### config.mk
export PLATFORM = asap7
export DESIGN_NAME = inst_fetch
export DESIGN_NICKNAME = d
export VERILOG_FILES = /design/src/rtl/inst_fetch.sv
export VERILOG_INCLUDE_DIRS = /design/src /design/src/rtl
export SDC_FILE = /design/constraint.sdc
export NUM_CORES = 1
export LEC_CHECK = 0
export ABC_AREA = 1
export CAP_MARGIN = 15
export CORE_MARGIN = 2
export CORE_UTILIZATION = 40
export CORNER = TC
export DETAILED_ROUTE_END_ITERATION = 10
export DONT_BUFFER_PORTS = 1
export HOLD_SLACK_MARGIN = 8.0
export PLACE_DENSITY = 0.56
export SKIP_LAST_GASP = 1
export SYNTH_ARGS = -nofsm -noshare
export SYNTH_HDL_FRONTEND = slang
export SYNTH_SLANG_ARGS = --single-unit
### constraint.sdc
# times in ps, capacitances in fF
create_clock -name clk -period 1250 [get_ports clk]
set_input_delay 250 -clock clk [delete_from_list [all_inputs] [get_ports clk]]
set_output_delay 250 -clock clk [all_outputs]
set_load 0.5 [all_outputs]
### src/rtl/defines.v
// Global bus widths shared by the fetch path.
`ifndef DEFINES_V
`define DEFINES_V
`define ADDR_LEN  32
`define INSTR_LEN 32
`endif

### src/rtl/inst_fetch.sv
// Instruction fetch stage: owns the PC, presents one registered instruction
// to the decoder with a valid/ready handshake, honours redirects and stops
// after delivering the halt instruction.
`include "defines.v"

module inst_fetch #(
  parameter logic [`ADDR_LEN-1:0]  RESET_PC  = 32'h0000_0000,
  parameter logic [`INSTR_LEN-1:0] HALT_INST = 32'h0000_000C
) (
  input  logic                  clk,
  input  logic                  rst,
  output logic [`ADDR_LEN-1:0]  pc_o,
  input  logic [`INSTR_LEN-1:0] inst_i,
  output logic                  out_valid,
  input  logic                  out_ready,
  output logic [`INSTR_LEN-1:0] out_inst,
  output logic [`ADDR_LEN-1:0]  out_pc,
  input  logic                  redirect_valid,
  input  logic [`ADDR_LEN-1:0]  redirect_target,
  output logic                  halted,
  output logic [31:0]           fetch_cnt
);

  typedef enum logic [1:0] {START, FETCH, HALT} state_t;

  state_t                state_q, state_d;
  logic [`ADDR_LEN-1:0]  pc_q, pc_d;
  logic                  out_valid_q, out_valid_d;
  logic [`INSTR_LEN-1:0] out_inst_q, out_inst_d;
  logic [`ADDR_LEN-1:0]  out_pc_q, out_pc_d;
  logic [31:0]           fetch_cnt_q, fetch_cnt_d;
  logic                  xfer, capture;

  // State and datapath registers; reset clears any pending instruction.
  always_ff @(posedge clk or posedge rst) begin
    if (rst) begin
      state_q     <= START;
      pc_q        <= RESET_PC;
      out_valid_q <= 1'b0;
      out_inst_q  <= '0;
      out_pc_q    <= '0;
      fetch_cnt_q <= '0;
    end else begin
      state_q     <= state_d;
      pc_q        <= pc_d;
      out_valid_q <= out_valid_d;
      out_inst_q  <= out_inst_d;
      out_pc_q    <= out_pc_d;
      fetch_cnt_q <= fetch_cnt_d;
    end
  end

  // Next-state: redirect wins over everything except the transfer count;
  // capture refills the output slot when it is empty or draining this cycle.
  always_comb begin
    state_d     = state_q;
    pc_d        = pc_q;
    out_valid_d = out_valid_q;
    out_inst_d  = out_inst_q;
    out_pc_d    = out_pc_q;
    xfer        = out_valid_q & out_ready;
    capture     = (state_q == FETCH) & ~redirect_valid & (~out_valid_q | xfer);
    fetch_cnt_d = fetch_cnt_q + {31'd0, xfer};

    if (redirect_valid) begin
      pc_d        = redirect_target & ~32'h3;
      out_valid_d = 1'b0;
      state_d     = FETCH;
    end else if (state_q == START) begin
      state_d = FETCH;
    end else if (capture) begin
      out_inst_d  = inst_i;
      out_pc_d    = pc_q;
      out_valid_d = 1'b1;
      pc_d        = pc_q + 32'd4;
      if (inst_i == HALT_INST) state_d = HALT;
    end else if (xfer) begin
      out_valid_d = 1'b0;
    end
  end

  assign pc_o      = pc_q;
  assign out_valid = out_valid_q;
  assign out_inst  = out_inst_q;
  assign out_pc    = out_pc_q;
  assign halted    = (state_q == HALT);
  assign fetch_cnt = fetch_cnt_q;

endmodule

# [Word-level counts from Yosys, hierarchy flattened]
# Cells that the tools add are included.
[word_totals] regBits=131 input_bits=68 output_inout_bits=130 wordCells=39
[classes] n_addsub=2 eq_ne=4 n_mux=11 bitwise_logic=7 n_reduce_logical=9
[ops] op="2-to-1 mux 32 bit" n=3
[ops] op="adder 32 x 1 -> 32 bit" n=1
[ops] op="adder 32 x 3 -> 32 bit (second input constant)" n=1
[ops] op="equality test 32 x 4 -> 1 bit (second input constant)" n=1
[ops] op="nonzero test 3 bit" n=3
[ops] op="2-to-1 mux 2 bit" n=4
[ops] op="AND reduction 2 bit" n=3
[ops] op="2-to-1 mux 1 bit" n=4
[ops] op="AND 1 bit" n=3
[ops] op="inverter 1 bit" n=3
[ops] op="AND reduction 3 bit" n=1
[ops] op="equality test 2 x 1 -> 1 bit (second input constant)" n=1
[ops] op="equality test 2 bit (second input constant)" n=1
[ops] op="zero test 2 bit" n=1
[ops] op="inequality test 2 bit (second input constant)" n=1
[ops] op="nonzero test 2 bit" n=1
[ops] op="bitwise OR 1 bit" n=1

# [Depth between registers and ports, before layout]
# Gate-level depths: netlist of run 1.
[logic_depth] ltp_word=6 ltp_mapped=8 depth_no_buf=7

# [Least setup slack after synthesis of run 1]
# OpenSTA, ideal clock, no wires.
[synth_path] path_kind="input-to-reg" from="input redirect_valid" to="register pc_q[7] (netlist: pc_o[7])" setup_ps=23.3 arrival_time_ps=387.6 required_time_ps=1226.7 slack_ps=839.1 stages=6 n_path_buf=1 path_cell_list="INVx2 > AND3x1 > NAND2x1 > BUFx3 > OR3x1 > NAND2x1"
[synth_between] elab_chain_cells=5 elab_cells_between_ends=7 classes_between="eq/ne (1); mux (1); bitwise (3); reduce/logical (2)"
[synth_rtl] item="from (decl)" line_no="inst_fetch.sv:18" text="input logic redirect_valid,"
[synth_rtl] item="inverter 1 bit (no line)"
[synth_rtl] item="AND 1 bit (2 in a row)" line_no="inst_fetch.sv:62" text="capture = (state_q == FETCH) & ~redirect_valid & (~out_valid_q | xfer);"
[synth_rtl] item="nonzero test 2 bit (no line)"
[synth_rtl] item="AND reduction 2 bit (no line)"
[synth_rtl] item="to (signal assigned)" line_no="inst_fetch.sv:45" text="pc_q <= pc_d;"
[synth_rtl] item="to (decl)" line_no="inst_fetch.sv:27" text="logic [`ADDR_LEN-1:0] pc_q, pc_d;"
# Several ways; a longest one is shown, not always the timed one.
# A chain may end at the register's enable or synchronous reset.

# [Final worst setup path of run 1]
[layout_path] from="register pc_q[18] (netlist: pc_o[18])" to="output pc_o[18]"
[layout_rtl] item="to (decl)" line_no="inst_fetch.sv:12" text="output logic [`ADDR_LEN-1:0] pc_o,"
# No word-level cell between the ends.

==> flow_metrics.env, run 1 <==
export IMPL_critPathArrivalTime_ps=208
export IMPL_m2_length_um=944
export IMPL_cpPeakStageDelay_ps=85
export IMPL_finalSetupTns_ps=0
export IMPL_yosysTopAreaCell="DFFASRHQNx1"
export IMPL_slowest_stage="DFFASRHQNx1"
export IMPL_io_pins=198
export IMPL_cts_setup_buffers=0
export IMPL_nNetsFinal=1043
export IMPL_vias=7120
export IMPL_cp_start_kind="flip-flop"
export IMPL_min_period_ps=458
export IMPL_syn2layout_area_growth_pct=10.5
export IMPL_synth_simple_area_share_pct=30.9
export IMPL_core_area_um2=277
export IMPL_hold_path_class="flip-flop to flip-flop"
export IMPL_p_total_mw=0.335
export IMPL_finish_instance_area_um2=126
export IMPL_hold_worst_slack_ps=56.1
export IMPL_ctsResizeCount=0
export IMPL_placed_cells=1078
export IMPL_dr_wl_m4_um=343
export IMPL_die_w_um=20.9
export IMPL_clock_sinks=127
export IMPL_synth_area_leaders="DFFASRHQNx1 (42%), NOR2x1 (15%), NAND2x1 (8.4%)"
export IMPL_final_cells=1110
export IMPL_firstDrtPassIters=4
export IMPL_synth_comb_area_leader="simple AND/OR/NAND/NOR gates"
export IMPL_die_y_um=20.9
export IMPL_track_usage_pct=7.35
export IMPL_grt_use_m2_pct=14.7
export IMPL_synth_top_area_share_pct=42.4
export IMPL_antenna_cells=0
export IMPL_syn_avg_cell_area_um2=0.133
export IMPL_slew_violations=0
export IMPL_async_flop_share_pct=100
export IMPL_power_frac_clock_pct=39.2
export IMPL_cts_hold_fix_buffers=0
export IMPL_max_cap_violations=0
export IMPL_hold_depth=1
export IMPL_path_depth=1
export IMPL_avgViaCountPerCell=6.41
export IMPL_cts_buffer_depth=2
export IMPL_m4_usage_pct=5.04
export IMPL_syn_inst=855
export IMPL_syn_cell_area_um2=114
export IMPL_ys_types=35
export IMPL_initial_core_util_pct=41.1
export IMPL_worst_r2r_cell_count=6
export IMPL_status="finished, final reports clean"
export IMPL_globalplace_congestion=0.554
export IMPL_synth_most_common_cell="NOR2x1"
export IMPL_clock_latency_ps=86
export IMPL_rsz0062_at_grt="false"
export IMPL_drc_errors=0
export IMPL_portBuffers=0
export IMPL_n_fill_cell=1531
export IMPL_yosysWarnings=1
export IMPL_busiest_layer="M2"
export IMPL_synth_compound_area_share_pct=13.3
export IMPL_critPathMaxFanout=5
export IMPL_path_clk_slew_ps=16
export IMPL_maxSlewHeadroom_pct=24.5
export IMPL_ys_flop_type="DFFASRHQNx1"
export IMPL_ant_nets=0
export IMPL_cts_tree="built"
export IMPL_dr_first_iter_drc_count=196
export IMPL_p_comb_share_pct=21.3
export IMPL_p_int_mw=0.223
export IMPL_seq_power_share_pct=39.5
export IMPL_gr_total_overflow=0
export IMPL_power_density_mw_per_mm2=2670
export IMPL_critical_path_required_ps=1000
export IMPL_dpl_cell_area_um2=120
export IMPL_grt_pass1_wl_um=3950
export IMPL_synth_common_cells="NOR2x1 (198), INVx1 (140), DFFASRHQNx1 (127)"
export IMPL_drive_gt1_share_pct=11.5
export IMPL_ir_drop_mv=1.27
export IMPL_rows=61
export IMPL_gr_usage_m3_pct=13.9
export IMPL_synth_fa_ha_area_share_pct=0
export IMPL_final_setup_skew_ps=5.72
export IMPL_dp_hpwl_um=2030
export IMPL_synth_xor_area_share_pct=5.25
export IMPL_htreeDepth=4
export IMPL_crit_family="flip-flops"
export IMPL_numCtsBuffers=17
export IMPL_wl_per_cell_um=2.35
export IMPL_setup_violations=0
export IMPL_ys_seq_elements=127
export IMPL_worst_slew_pin_slew_ps=242
export IMPL_dieArea_um2=435
export IMPL_wl_um=2610
export IMPL_crit_path_end_kind="output pin"
export IMPL_path_buf_inv=1
export IMPL_max_freq_mhz=2180
export IMPL_netSwitchingPower_mw=0.113
export IMPL_seq_area_frac_synth_pct=42.4
export IMPL_grt_pass1_vias=6684
export IMPL_fin_crit_sh_pct=36.6
export IMPL_cts_root_buf="BUFx4"
export IMPL_grt_max_degree=80
export IMPL_leakage_nw=76.6
export IMPL_sw_frac_of_total_pct=33.6
export IMPL_path_cells="INVx1"
export IMPL_hold_viol=0
export IMPL_m3_length_um=1180
export IMPL_critical_path_class="flip-flop to output pin"
[kinds of logic (layout without fill, tap and decap cells)]
| logic type | Yosys count | after routing |
|---|---|---|
| AND/OR/NAND/NOR | 372 | 372 |
| buffers and inverters | 176 | 180 |
| XOR/XNOR | 37 | 37 |
| flip-flops | 127 | 127 |
| other | 2 | 131 |
| AO/OA/AOI/OAI | 141 | 141 |
[metrics by stage]
stage | util, % | setup slack (ps)
finish | 45.4 | 792
global placement | 43.5 | 728
floorplan | - | 658
CTS | 45.4 | 784
global route | 45.4 | 778
detailed placement | 43.5 | 730
[registers in the layout (all words and copies together) (netlist names)]
| name | cells |
|---|---|
| out_inst | 32 |
| out_valid | 1 |
| pc_o | 30 |
| out_pc | 30 |
| fetch_cnt | 32 |
| state_q | 2 |
[final timing paths]
| check | start | endpoint | slack, ps |
|---|---|---|---|
| setup / recovery | pc_o[18]$_DFFE_PP0P_ | pc_o[18] | 792 |
| hold / removal | out_pc[24]$_DFFE_PP0P_ | out_pc[24]$_DFFE_PP0P_ | 56 |
| setup reg to reg | state_q[1]$_DFFE_PP0P_ | pc_o[10]$_DFFE_PP0P_ | 894 |
| hold reg to reg | out_pc[24]$_DFFE_PP0P_ | out_pc[24]$_DFFE_PP0P_ | 56 |
| max in group asynchronous | rst | out_pc[20]$_DFFE_PP0P_ | 911 |
| min in group asynchronous | rst | out_inst[12]$_DFFE_PP0P_ | 162 |
[layout make-up]
class                      instances  area, um^2  share of cell area, %
clock buffer                      25        4.78                   3.81
tie                              131        5.73                   4.56
timing repair buffer               2       0.233                  0.186
multi-input combinational        550        56.1                   44.6
sequential                       127        48.1                   38.3
clock inverter                     7       0.539                  0.429
inverter                         146        6.56                   5.22
tap                              122        3.56                   2.83
[layer usage]
metal | vias to the layer above | share of wire (%)
M1 | 2700 | -
M2 | 3933 | 36
M3 | 367 | 45
M4 | 118 | 13
M5 | 2 | 5.5
M6 | 0 | 0
M7 | - | 0
[power groups by stage]
stage	clock (mW)	combinational [mW]	sequential [mW]
after floorplan	0	0.0666	0.132
final	0.131	0.0716	0.132
after detailed placement	0	0.0730	0.135
after global placement	0	0.0728	0.135
after global routing	0.137	0.0773	0.134
after CTS	0.133	0.0732	0.133
[layout by cell type, fill, tap and decap left out, types with 6 or more instances in the layout]
cell type	instances
AND3x1	10
AO21x1	63
BUFx10	20
OAI21x1	43
NAND2x2	11
TIEHIx1	127
AOI22x1	13
INVx3	6
INVx1	139
DFFASRHQNx1	127
NAND3x1	10
XOR2x2	35
AND2x2	12
NOR3x1	7
NAND2x1	109
AOI21x1	14
NOR2x1	198
(Power assumes the default switching activity.)
==> run 2, diff against run 1 <==
- ABC_AREA: 1 -> 0
- clock period: 1250 -> 476 ps (I/O delays scaled with it)
==> flow_metrics.env, run 2 <==
export IMPL_worst_slew_pin_slew_ps=217
export IMPL_firstDrtPassIters=4
export IMPL_ir_drop_mv=2.86
export IMPL_cts_hold_fix_buffers=0
export IMPL_fin_crit_sh_pct=74.1
export IMPL_clock_sinks=127
export IMPL_max_freq_mhz=2840
export IMPL_critical_path_required_ps=551
export IMPL_seq_power_share_pct=42.4
export IMPL_nNetsFinal=848
export IMPL_rsz0062_at_grt="false"
export IMPL_m3_length_um=996
export IMPL_dp_slack_ps=130
export IMPL_critPathArrivalTime_ps=427
export IMPL_r2r_start="pc_o[2]$_DFFE_PP0P_"
export IMPL_dp_hpwl_um=1750
export IMPL_crit_path_end_kind="flip-flop"
export IMPL_seq_area_frac_synth_pct=50.6
export IMPL_ctsResizeCount=0
export IMPL_syn_inst=661
export IMPL_cp_start_kind="flip-flop"
export IMPL_io_pins=198
export IMPL_path_cells="OR4x1 > OR2x2 > OR4x1 > OA31x2 > AO222x2"
export IMPL_synth_top_area_share_pct=50.6
export IMPL_slew_violations=0
export IMPL_rows=56
export IMPL_wl_per_cell_um=2.52
export IMPL_initial_core_util_pct=41.0
export IMPL_syn2layout_area_growth_pct=13.4
export IMPL_final_cell_mix="INVx1 (137), DFFASRHQNx1 (127), TIEHIx1 (127)"
export IMPL_top_layer_used="M5"
export IMPL_vias=6406
export IMPL_min_period_ps=353
export IMPL_dieArea_um2=377
export IMPL_die_w_um=19.4
export IMPL_core_area_um2=232
export IMPL_cpMostUsedCell="OR4x1"
export IMPL_power_density_mw_per_mm2=8090
export IMPL_layout_setup_ws_ps=123
export IMPL_status="finished, final reports clean"
export IMPL_sw_frac_of_total_pct=29.1
export IMPL_avgViaCountPerCell=7.08
export IMPL_antenna_cells=0
export IMPL_critical_path_class="flip-flop to flip-flop"
export IMPL_cts_tree="built"
export IMPL_dr_first_iter_drc_count=132
export IMPL_ys_seq_elements=127
export IMPL_slowest_stage="DFFASRHQNx1"
export IMPL_cpPeakStageDelay_ps=81
export IMPL_cts_buffer_depth=2
export IMPL_finish_instance_area_um2=108
export IMPL_synth_most_common_cell="INVx1"
export IMPL_grt_pass1_wl_um=3420
export IMPL_leakage_nw=65.4
export IMPL_clock_latency_ps=84
export IMPL_startpoint="pc_o[2]$_DFFE_PP0P_"
export IMPL_grt_max_degree=62
export IMPL_dpl_cell_area_um2=102
export IMPL_final_common_cell="INVx1"
export IMPL_hold_path_class="input pin to flip-flop"
export IMPL_ys_types=30
export IMPL_yosysWarnings=1
export IMPL_gr_total_overflow=0
export IMPL_final_setup_skew_ps=6.09
export IMPL_power_frac_clock_pct=40.4
export IMPL_syn_avg_cell_area_um2=0.144
export IMPL_cts_setup_buffers=0
export IMPL_holdCritStartpoint="redirect_valid"
export IMPL_portBuffers=0
export IMPL_hold_viol=0
export IMPL_drive_gt1_share_pct=22.4
export IMPL_dr_wl_m4_um=300
export IMPL_track_usage_pct=7.10
export IMPL_finalSetupTns_ps=0
export IMPL_wl_um=2290
export IMPL_path_clk_slew_ps=14
export IMPL_p_int_mw=0.618
export IMPL_critPathMaxFanout=14
export IMPL_grt_pass1_vias=5846
export IMPL_m2_length_um=798
export IMPL_p_comb_share_pct=17.2
export IMPL_maxSlewHeadroom_pct=32.2
export IMPL_synth_area_leaders="DFFASRHQNx1 (51%), OA21x2 (6.7%), INVx1 (6.3%)"
export IMPL_max_cap_violations=0
export IMPL_syn_cell_area_um2=95.1
export IMPL_htreeDepth=4
export IMPL_placed_cells=873
export IMPL_numCtsBuffers=17
export IMPL_ys_flop_type="DFFASRHQNx1"
export IMPL_ant_nets=0
export IMPL_n_fill_cell=1179
export IMPL_setup_violations=0
export IMPL_synth_common_cells="INVx1 (138), DFFASRHQNx1 (127), OA21x2 (62)"
export IMPL_async_flop_share_pct=100
export IMPL_final_cells=905
export IMPL_netSwitchingPower_mw=0.254
export IMPL_globalplace_congestion=0.547
export IMPL_die_y_um=19.4
export IMPL_drc_errors=0
export IMPL_yosysTopAreaCell="DFFASRHQNx1"
export IMPL_cts_root_buf="BUFx4"
run 2: cell types whose count changed after synthesis, sizes merged, moves of 15 or more:
cell   delta
AO21     -35
OR3      +23
XNOR2    +33
NOR2    -181
OA21     +59
OAI21    -37
OR2      +15
XOR2     -37
NAND2    -63
OR4      +34
run 2: power by group through the flow:
stage | logic (mW) | registers (mW) | clock network, mW
6_report | 0.150 | 0.370 | 0.352
5_1_grt | 0.162 | 0.373 | 0.368
4_1_cts | 0.155 | 0.370 | 0.358
3_5_place_dp | 0.154 | 0.376 | 0
3_3_place_gp | 0.152 | 0.375 | 0
2_1_floorplan | 0.140 | 0.367 | 0
run 2: cell families after synthesis:
family,count (synthesis),synth area share (%)
compound gates,136,16.1
xor+xnor,33,5.59
buf+inv,175,9.21
flops,127,50.6
other cells,2,0.0919
simple gates,188,18.4
run 2: worst paths after layout:
| check | cells past startpoint | end | slack, ps |
|---|---|---|---|
| max reg2reg | 5 | pc_o[24]$_DFFE_PP0P_ | 123 |
| max in group asynchronous | 2 | out_inst[30]$_DFFE_PP0P_ | 311 |
| min in group asynchronous | 1 | fetch_cnt[9]$_DFF_PP0_ | 21 |
| min | 1 | state_q[1]$_DFFE_PP0P_ | 15 |
| min reg2reg | 1 | out_pc[31]$_DFFE_PP0P_ | 57 |
| max | 5 | pc_o[24]$_DFFE_PP0P_ | 123 |
run 2: final cells by class:
class                      count  area [um^2]  share of cell area [%]
sequential                   127         48.1                    44.6
multi-input combinational    357         38.2                    35.4
inverter                     138         6.07                    5.62
tie                          131         5.73                    5.31
clock buffer                  27         5.06                    4.69
tap                          112         3.27                    3.03
timing repair buffer           8        0.991                   0.919
clock inverter                 5        0.452                   0.419
run 2: worst max-delay path: cells and delay by family, from the launching register on:
kind | cells | cell delay, ps
flip-flops | 1 | 81
AO/OA/AOI/OAI | 2 | 74
AND/OR/NAND/NOR | 3 | 183
run 2: through the flow:
stage               total power [mW]  hold WS, ps  util (%)
finish                         0.872         15.0      46.5
global route                   0.904         8.56      46.5
CTS                            0.883         8.38      46.5
detailed placement             0.530         58.4      44.1
global placement               0.527         58.0      44.1
floorplan                      0.507         56.0         -
run 2: routing by layer:
| layer | global-route usage (%) | vias up |
|---|---|---|
| M2 | 14.3 | 3597 |
| M5 | 3.67 | 0 |
| M1 | - | 2250 |
| M7 | 0 | - |
| M3 | 12.8 | 432 |
| M4 | 4.64 | 127 |
| M6 | 0 | 0 |
==> run 3, diff against run 2 <==
- PLACE_DENSITY: 0.56 -> 0.58
- clock period: 476 -> 310 ps (I/O delays scaled with it)
==> flow_metrics.env, run 3 (synthesis results as in run 2) <==
export IMPL_rows=56
export IMPL_cpMostUsedCell="OR5x1"
export IMPL_critPathArrivalTime_ps=368
export IMPL_drive_gt1_share_pct=36.5
export IMPL_max_freq_mhz=3290
export IMPL_cp_start_kind="flip-flop"
export IMPL_wl_um=2480
export IMPL_ir_drop_mv=4.39
export IMPL_drc_errors=0
export IMPL_io_pins=198
export IMPL_htreeDepth=4
export IMPL_grt_pass1_wl_um=3810
export IMPL_leakage_nw=80.3
export IMPL_globalplace_congestion=0.551
export IMPL_avgViaCountPerCell=6.68
export IMPL_gr_total_overflow=0
export IMPL_startpoint="fetch_cnt[1]$_DFF_PP0_"
export IMPL_nNetsFinal=1017
export IMPL_r2r_start="fetch_cnt[1]$_DFF_PP0_"
export IMPL_syn2layout_area_growth_pct=26.9
export IMPL_setup_violations=0
export IMPL_clock_latency_ps=84
export IMPL_antenna_cells=0
export IMPL_min_period_ps=304
export IMPL_path_cells="OR3x1 > OR5x1 > OR5x1 > OR5x1 > AOI21x1"
export IMPL_initial_core_util_pct=41.0
export IMPL_slew_violations=0
export IMPL_critical_path_class="flip-flop to flip-flop"
export IMPL_grt_max_degree=47
export IMPL_hold_worst_slack_ps=11.3
export IMPL_cpPeakStageDelay_ps=63
export IMPL_numCtsBuffers=17
export IMPL_final_common_cell="INVx1"
export IMPL_path_clk_slew_ps=15
export IMPL_m3_length_um=1180
export IMPL_worst_slew_pin_slew_ps=133
export IMPL_grt_pass1_vias=6802
export IMPL_die_y_um=19.4
export IMPL_cts_tree="built"
export IMPL_final_cell_mix="INVx1 (136), DFFASRHQNx1 (127), TIEHIx1 (127)"
export IMPL_wl_per_cell_um=2.31
export IMPL_fin_crit_sh_pct=98.1
export IMPL_rsz0062_at_grt="true"
export IMPL_dieArea_um2=377
export IMPL_dr_wl_m4_um=333
export IMPL_final_cells=1074
export IMPL_max_cap_violations=0
export IMPL_firstDrtPassIters=4
export IMPL_dr_first_iter_drc_count=171
export IMPL_finalCoreUtilization_pct=52.1
export IMPL_hold_viol=0
export IMPL_critical_path_required_ps=373
export IMPL_ant_nets=0
export IMPL_placed_cells=919
export IMPL_slowest_stage="DFFASRHQNx1"
export IMPL_status="finished, final reports clean"
export IMPL_portBuffers=0
export IMPL_dp_hpwl_um=1820
export IMPL_maxSlewHeadroom_pct=58.3
export IMPL_core_area_um2=232
export IMPL_critPathMaxFanout=4
export IMPL_cts_root_buf="BUFx4"
export IMPL_cts_buffer_depth=2
export IMPL_vias=7173
export IMPL_die_w_um=19.4
export IMPL_clock_sinks=127
export IMPL_power_density_mw_per_mm2=11400
export IMPL_hold_path_class="input pin to async pin"
export IMPL_m2_length_um=827
export IMPL_final_setup_skew_ps=5.10
export IMPL_track_usage_pct=7.83
export IMPL_crit_path_end_kind="flip-flop"
[run 3: changes by cell type in the layout (fill, tap and decap cells not counted), sizes merged]
| cell | delta |
|---|---|
| INV | +6 |
| BUF | +163 |
[run 3: worst paths after layout]
| path | endpoint | slack [ps] | depth (start not counted) |
|---|---|---|---|
| hold / removal | out_inst[3]$_DFFE_PP0P_ | 11 | 3 |
| min in group clk | pc_o[13]$_DFFE_PP0P_ | 15 | 4 |
| hold reg to reg | out_pc[25]$_DFFE_PP0P_ | 57 | 1 |
| setup / recovery | fetch_cnt[18]$_DFF_PP0_ | 6 | 5 |
| setup reg to reg | fetch_cnt[18]$_DFF_PP0_ | 6 | 5 |
| max in group asynchronous | fetch_cnt[2]$_DFF_PP0_ | 171 | 4 |
[run 3: layout make-up]
class | instances | area (um^2)
tie | 131 | 5.73
sequential | 127 | 48.1
multi-input combinational | 357 | 38.3
clock buffer | 21 | 4.02
timing repair buffer | 177 | 14.3
clock inverter | 11 | 0.977
fill | 1206 | 111
inverter | 138 | 6.08
tap | 112 | 3.27
[run 3: critical path, delay by kind of cell (launching register included)]
family,cells,cell delay (ps)
simple gates,4,207
flops,1,63
compound gates,1,13
[run 3: metal layers]
layer / up-vias / GRT usage, % / share of wire [%]
M7: - / 0 / 0
M6: 0 / 0 / 0.081
M5: 2 / 2.79 / 5.6
M4: 133 / 4.73 / 13
M3: 495 / 15.5 / 47
M2: 3956 / 15.5 / 33
M1: 2587 / - / -
[run 3: timing repair]
| action | 4_1_cts | 5_1_grt |
|---|---|---|
| hold buffers | 120 | 0 |
| resized for setup | 0 | 11 |
| endpoints found under the setup margin | 0 | 40 |
| setup buffers | 0 | 3 |
| hold endpoints to repair | 109 | 0 |
[run 3: stage by stage]
step	setup slack [ps]	setup TNS, ps	power, mW	area [um^2]
after floorplan	-14.9	-26.5	0.777	101
after global placement	8.23	0	0.842	107
after detailed placement	4.75	0	0.846	107
after CTS	2.09	0	1.38	120
after global routing	-1.05	-1.63	1.42	121
final	5.75	0	1.37	121
[run 3: power by group]
group,total [mW],internal [mW],switching [mW]
combinational,0.325,0.164,0.161
clock,0.499,0.283,0.216
sequential,0.549,0.502,0.0467
